<file path="config.mk">
export PLATFORM = asap7
export DESIGN_NAME = mux_scan_n_1
export DESIGN_NICKNAME = d
export VERILOG_FILES = /design/src/rtl/mux_scan_n_1.sv
export SDC_FILE = /design/constraint.sdc
export NUM_CORES = 1
export LEC_CHECK = 0
export BUFFER_PORTS_ARGS = -buffer_cell BUFx3_ASAP7_75t_R
export CAP_MARGIN = 0
export CORE_MARGIN = 1.2
export CORE_UTILIZATION = 31
export CORNER = TC
export DETAILED_ROUTE_END_ITERATION = 6
export PLACE_DENSITY = 0.58
export SYNTH_ARGS = -nofsm -noshare
export SYNTH_HDL_FRONTEND = slang
export SYNTH_SLANG_ARGS = --single-unit
</file>
<file path="constraint.sdc">
# times in ps, capacitances in fF
create_clock -name clk -period 290 [get_ports clk]
set_input_delay 14.5 -clock clk [delete_from_list [all_inputs] [get_ports clk]]
set_output_delay 14.5 -clock clk [all_outputs]
set_load 0.5 [all_outputs]
</file>
<file path="src/rtl/mux_scan_n_1.sv">
// ---------------------------------------------------------------------------
// mux_scan_n_1
//
// Registered N_CH-channel, W-bit multiplexer with two modes:
//   manual - the channel is taken from sel
//   scan   - an internal round-robin pointer visits every channel and holds
//            each one for DWELL cycles
// Every output word carries the index of the channel it came from.
//
// Ports:
//   clk      in   1          system clock, rising edge
//   rst_n    in   1          asynchronous reset, active low
//   en       in   1          block enable; low pauses the block (IDLE)
//   mode     in   1          0 = manual, 1 = scan
//   sel      in   SEL_W      manual channel select
//   din      in   N_CH*W     packed channels, channel k = din[k*W +: W]
//   y        out  W          registered selected data
//   y_ch     out  SEL_W      channel index belonging to y
//   y_valid  out  1          y / y_ch valid this cycle
//   wrap     out  1          one-cycle pulse on the first word after the
//                            scan pointer has returned from N_CH-1 to 0
// ---------------------------------------------------------------------------
module mux_scan_n_1 #(
  parameter int N_CH  = 4,
  parameter int W     = 8,
  parameter int DWELL = 4,
  localparam int SEL_W = (N_CH > 1) ? $clog2(N_CH) : 1
) (
  input  logic               clk,
  input  logic               rst_n,
  input  logic               en,
  input  logic               mode,
  input  logic [SEL_W-1:0]   sel,
  input  logic [N_CH*W-1:0]  din,
  output logic [W-1:0]       y,
  output logic [SEL_W-1:0]   y_ch,
  output logic               y_valid,
  output logic               wrap
);

  localparam int CNT_W = (DWELL > 1) ? $clog2(DWELL) : 1;

  typedef enum logic [1:0] {
    IDLE = 2'd0,
    MAN  = 2'd1,
    SCAN = 2'd2
  } state_t;

  state_t             state_reg, state_next;
  logic [SEL_W-1:0]   ptr_reg, ptr_next;
  logic [CNT_W-1:0]   cnt_reg, cnt_next;
  logic               pend_reg, pend_next;
  logic [W-1:0]       y_reg, y_next;
  logic [SEL_W-1:0]   ych_reg, ych_next;
  logic               yv_reg, yv_next;
  logic               wrap_reg, wrap_next;

  // Unpacked view of the channel bus.
  logic [W-1:0] ch_data [N_CH];

  generate
    for (genvar gi = 0; gi < N_CH; gi++) begin : g_unpack
      assign ch_data[gi] = din[gi*W +: W];
    end
  endgenerate

  // Effective scan position for this edge. Coming out of MAN the scan
  // restarts at channel 0 with a fresh dwell, and any wrap that was still
  // waiting to be reported belongs to the abandoned sweep, so drop it.
  logic [SEL_W-1:0] scan_ptr;
  logic [CNT_W-1:0] scan_cnt;
  logic             scan_pend;
  logic             sel_in_range;
  logic [W-1:0]     man_data;
  logic [W-1:0]     scan_data;

  always_comb begin
    scan_ptr  = ptr_reg;
    scan_cnt  = cnt_reg;
    scan_pend = pend_reg;
    if (state_reg == MAN) begin
      scan_ptr  = '0;
      scan_cnt  = '0;
      scan_pend = 1'b0;
    end
  end

  // sel can exceed N_CH-1 when N_CH is not a power of two; those codes
  // select nothing and produce zero data.
  always_comb begin
    sel_in_range = (int'(sel) < N_CH);
    man_data     = '0;
    scan_data    = '0;
    for (int k = 0; k < N_CH; k++) begin
      if (int'(sel) == k) begin
        man_data = ch_data[k];
      end
      if (int'(scan_ptr) == k) begin
        scan_data = ch_data[k];
      end
    end
  end

  // Next-state and output logic. The action taken on an edge is the one
  // of the state being entered, which gives one clock of latency from
  // en/mode/sel/din to y.
  always_comb begin
    state_next = state_reg;
    ptr_next   = ptr_reg;
    cnt_next   = cnt_reg;
    pend_next  = pend_reg;
    y_next     = y_reg;
    ych_next   = ych_reg;
    yv_next    = 1'b0;
    wrap_next  = 1'b0;

    if (!en) begin
      // Pause: data and index hold, scan position freezes.
      state_next = IDLE;
    end else if (!mode) begin
      state_next = MAN;
      ych_next   = sel;
      if (sel_in_range) begin
        y_next  = man_data;
        yv_next = 1'b1;
      end else begin
        y_next  = '0;
        yv_next = 1'b0;
      end
    end else begin
      state_next = SCAN;
      y_next     = scan_data;
      ych_next   = scan_ptr;
      yv_next    = 1'b1;
      // wrap is reported together with the first channel-0 word of the
      // new sweep, then cleared.
      wrap_next  = scan_pend;
      pend_next  = 1'b0;
      ptr_next   = scan_ptr;
      if (int'(scan_cnt) == DWELL - 1) begin
        cnt_next = '0;
        if (int'(scan_ptr) == N_CH - 1) begin
          ptr_next  = '0;
          pend_next = 1'b1;
        end else begin
          ptr_next = scan_ptr + 1'b1;
        end
      end else begin
        cnt_next = scan_cnt + 1'b1;
      end
    end
  end

  always_ff @(posedge clk or negedge rst_n) begin
    if (!rst_n) begin
      state_reg <= IDLE;
      ptr_reg   <= '0;
      cnt_reg   <= '0;
      pend_reg  <= 1'b0;
      y_reg     <= '0;
      ych_reg   <= '0;
      yv_reg    <= 1'b0;
      wrap_reg  <= 1'b0;
    end else begin
      state_reg <= state_next;
      ptr_reg   <= ptr_next;
      cnt_reg   <= cnt_next;
      pend_reg  <= pend_next;
      y_reg     <= y_next;
      ych_reg   <= ych_next;
      yv_reg    <= yv_next;
      wrap_reg  <= wrap_next;
    end
  end

  assign y       = y_reg;
  assign y_ch    = ych_reg;
  assign y_valid = yv_reg;
  assign wrap    = wrap_reg;

endmodule

</file>
==> impl_metrics.ini <==
[outcome]
run_status = finished, final reports clean

[clock_network]
clock-sinks = 19
cts_made_buffers = 3
cts_resized = 0
tritoncts = done
clk_pin_slew_ps = 39
worst_skew_pair.late_latency_ps = 48
htree_num_levels = 1
root_buffer = BUFx2_ASAP7_75t_R
max-clock-path-buffers = 2

[detailed_routing]
via_count = 2071
first_pass_iters = 3
m2_wl_um = 240
wl_m4_um = 64
final_antenna_net_count = 0
first_iter_violations = 55
avgViaCountPerCell = 6.35
m3_wirelength_um = 265
wl_per_cell_um = 1.83
route.final.wire_length_um = 597
drt_drc_violations_left = 0

[place]
dpl_cell_area_um2 = 29.5
hpwlAfterDp_um = 435
placement.setup.worst_slack_ps = 48.1
place_congestion = 0.553
port-buffer-count = 49

[critical_path]
endpoint = y[1]$_DFFE_PN0P_
ff2ff_path_depth = 5
worst_setup_path_end_kind = register
regToRegEndpoint = y[1]$_DFFE_PN0P_
crit_arrival_ps = 280
critPathLaunch = ptr_reg[0]$_DFFE_PN0P_
critical_path_data_required_time_ps = 321
worst-setup-path-type = register to register
startpoint_type = register
timing.reg2reg.setup_slack_ps = 41
rr_startpoint = ptr_reg[0]$_DFFE_PN0P_
critical_path.max_fanout = 11

[grt]
overflow = 0
grt_max_degree = 34
number_of_global_route_vias_before_repair = 1874
grt_pass1_wl_um = 921
groute.usage.overall = 0.0586

[final_layout]
final_cell_mix = BUFx3_ASAP7_75t_R (52), INVx1_ASAP7_75t_R (33), OA211x2_ASAP7_75t_R (24)
area_delta_synth_final_pct = 28.2
layout.cells.most_common = BUFx3_ASAP7_75t_R
n_antenna_cell = 0
final_core_utilization = 0.417
fillCellCount = 387
final_design_area_excluding_fillers_um2 = 30.3
drive_above_1_share = 0.489
largest_reg_flops = 8
nets = 303

[logic_synthesis]
synth_top_cell_area_share = 0.304
yosys-top-cells-area = DFFASRHQNx1_ASAP7_75t_R (30%), OA211x2_ASAP7_75t_R (12%), NAND2x1_ASAP7_75t_R (7.8%)
syn_inst = 195
number_of_distinct_library_cell_variants_in_the_gate_level_netlist_after_synthesis = 25
yosys.area_share.simple = 0.209
synth.yosys.warnings = 1
synth_compound_area_frac = 0.356
synth.ff_latch_count = 19
synth_xor_area_frac = 0
netlist_area_before_placement_um2 = 23.7
syn_avg_cell_area_um2 = 0.121
largest_family_of_logic_cells_by_synthesized_area = compound AO/OA/AOI/OAI gates
synth-seq-area-share = 0.304
yosys.area.top_type = DFFASRHQNx1_ASAP7_75t_R
synth-adder-area-share = 0

[sta]
worst_slew_pin_slew_ps = 109
report.final.hold_viol_count = 0
fin_worst_hold_slack_ps = 0.754
report.final.slew_viol_count = 0
timing.final.crit_period_ps = 249
finalWorstSetupSlack_ps = 41.5
slew_headroom = 0.660
min_period_over_period = 0.857
max_clock_freq_mhz = 4020
setup_repair_after_global_routing_missed_its_margin = false
clock-skew-final_ps = 4.65
finalSetupViolations = 0
setup_tns_ps = 0

[floorplan]
coreArea_um2 = 72.8
rows = 31
dieWidth_um = 11.1
number_of_ports_placed_on_the_die_boundary = 50
die-area_um2 = 124
overall_die_height_um = 11.1
start_util = 0.325

[power]
power_switching_share = 0.355
power.share.combinational = 0.546
power.ir.vdd_worst_mv = 2.61
p_per_area_nw_per_um2 = 11500
power_leakage_nw = 21.4
p_sw_w = 0.000123
int_power_w = 0.000224
seq_power_share = 0.304
clock_power_share = 0.150

[run]
cap_viol_max_count = 0

[min_path]
hold_path_class = input port to async pin
worst max-delay path, stage by stage (launching register included):
cell and delay (ps):
DFFASRHQNx1_ASAP7_75t_R 95, BUFx3_ASAP7_75t_R 41, AND2x2_ASAP7_75t_R 23, AO21x1_ASAP7_75t_R 15
AO221x1_ASAP7_75t_R 24, OA222x2_ASAP7_75t_R 34
final cells by class:
class	instances	area, um^2	share of cell area
multi-input cells	127	13.4	0.441
flip-flops and latches	19	7.20	0.238
repair buffers	58	4.99	0.164
well taps	62	1.81	0.0596
inverters	37	1.71	0.0563
tie cells	19	0.831	0.0274
clock buffers	4	0.423	0.0139
stage by stage:
step	std cells	total power, W
after CTS	326	0.000349
final	326	0.000347
after global placement	316	0.000296
after global routing	326	0.000361
after detailed placement	316	0.000296
after floorplan	213	0.000259
power groups by stage:
stage | logic, W | clock network, W | registers [W]
6_report | 0.000190 | 0.0000520 | 0.000106
4_1_cts | 0.000191 | 0.0000521 | 0.000106
3_5_place_dp | 0.000188 | 0 | 0.000108
3_3_place_gp | 0.000188 | 0 | 0.000108
2_1_floorplan | 0.000156 | 0 | 0.000103
5_1_grt | 0.000200 | 0.0000541 | 0.000108
cells by family after synthesis:
family / Yosys count
AND/OR/NAND/NOR: 56
other: 1
buffers and inverters: 48
flip-flops: 19
AO/OA/AOI/OAI: 71
layer usage:
metal  vias up  track usage  part of all wire
M7           -            0                 0
M6           0            0                 0
M5           0       0.0232             0.042
M4          23       0.0172              0.11
M3         116        0.105              0.44
M2        1133        0.141              0.40
M1         799            -                 -
synthesized netlist by cell type, drive strengths merged:
cell	number
AND2	19
AND3	1
AND4	1
AO21	15
AO22	1
AO221	9
AOI21	1
BUF	11
DFFASRHQN	19
INV	37
NAND2	21
NOR2	11
OA21	11
OA211	24
OA222	8
OAI21	2
OR2	1
OR4	2
TIEHI	1
timing repair:
action	4_1_cts	5_1_grt
hold buffers	6	0
setup endpoints to repair	0	0
setup buffers	0	0
hold endpoints to repair	21	0
worst min path at each step:
stage,startpoint,to,slack [ps],cells past startpoint
floorplan,rst_n,cnt_reg[0]$_DFFE_PN0P_,-7,0
CTS,rst_n,ptr_reg[0]$_DFFE_PN0P_,2,3
detailed placement,rst_n,y[0]$_DFFE_PN0P_,21,1
global route,rst_n,ptr_reg[0]$_DFFE_PN0P_,2,3
finish,rst_n,ptr_reg[0]$_DFFE_PN0P_,0.8,3
global placement,rst_n,y[0]$_DFFE_PN0P_,21,1
(Power assumes the default switching activity.)
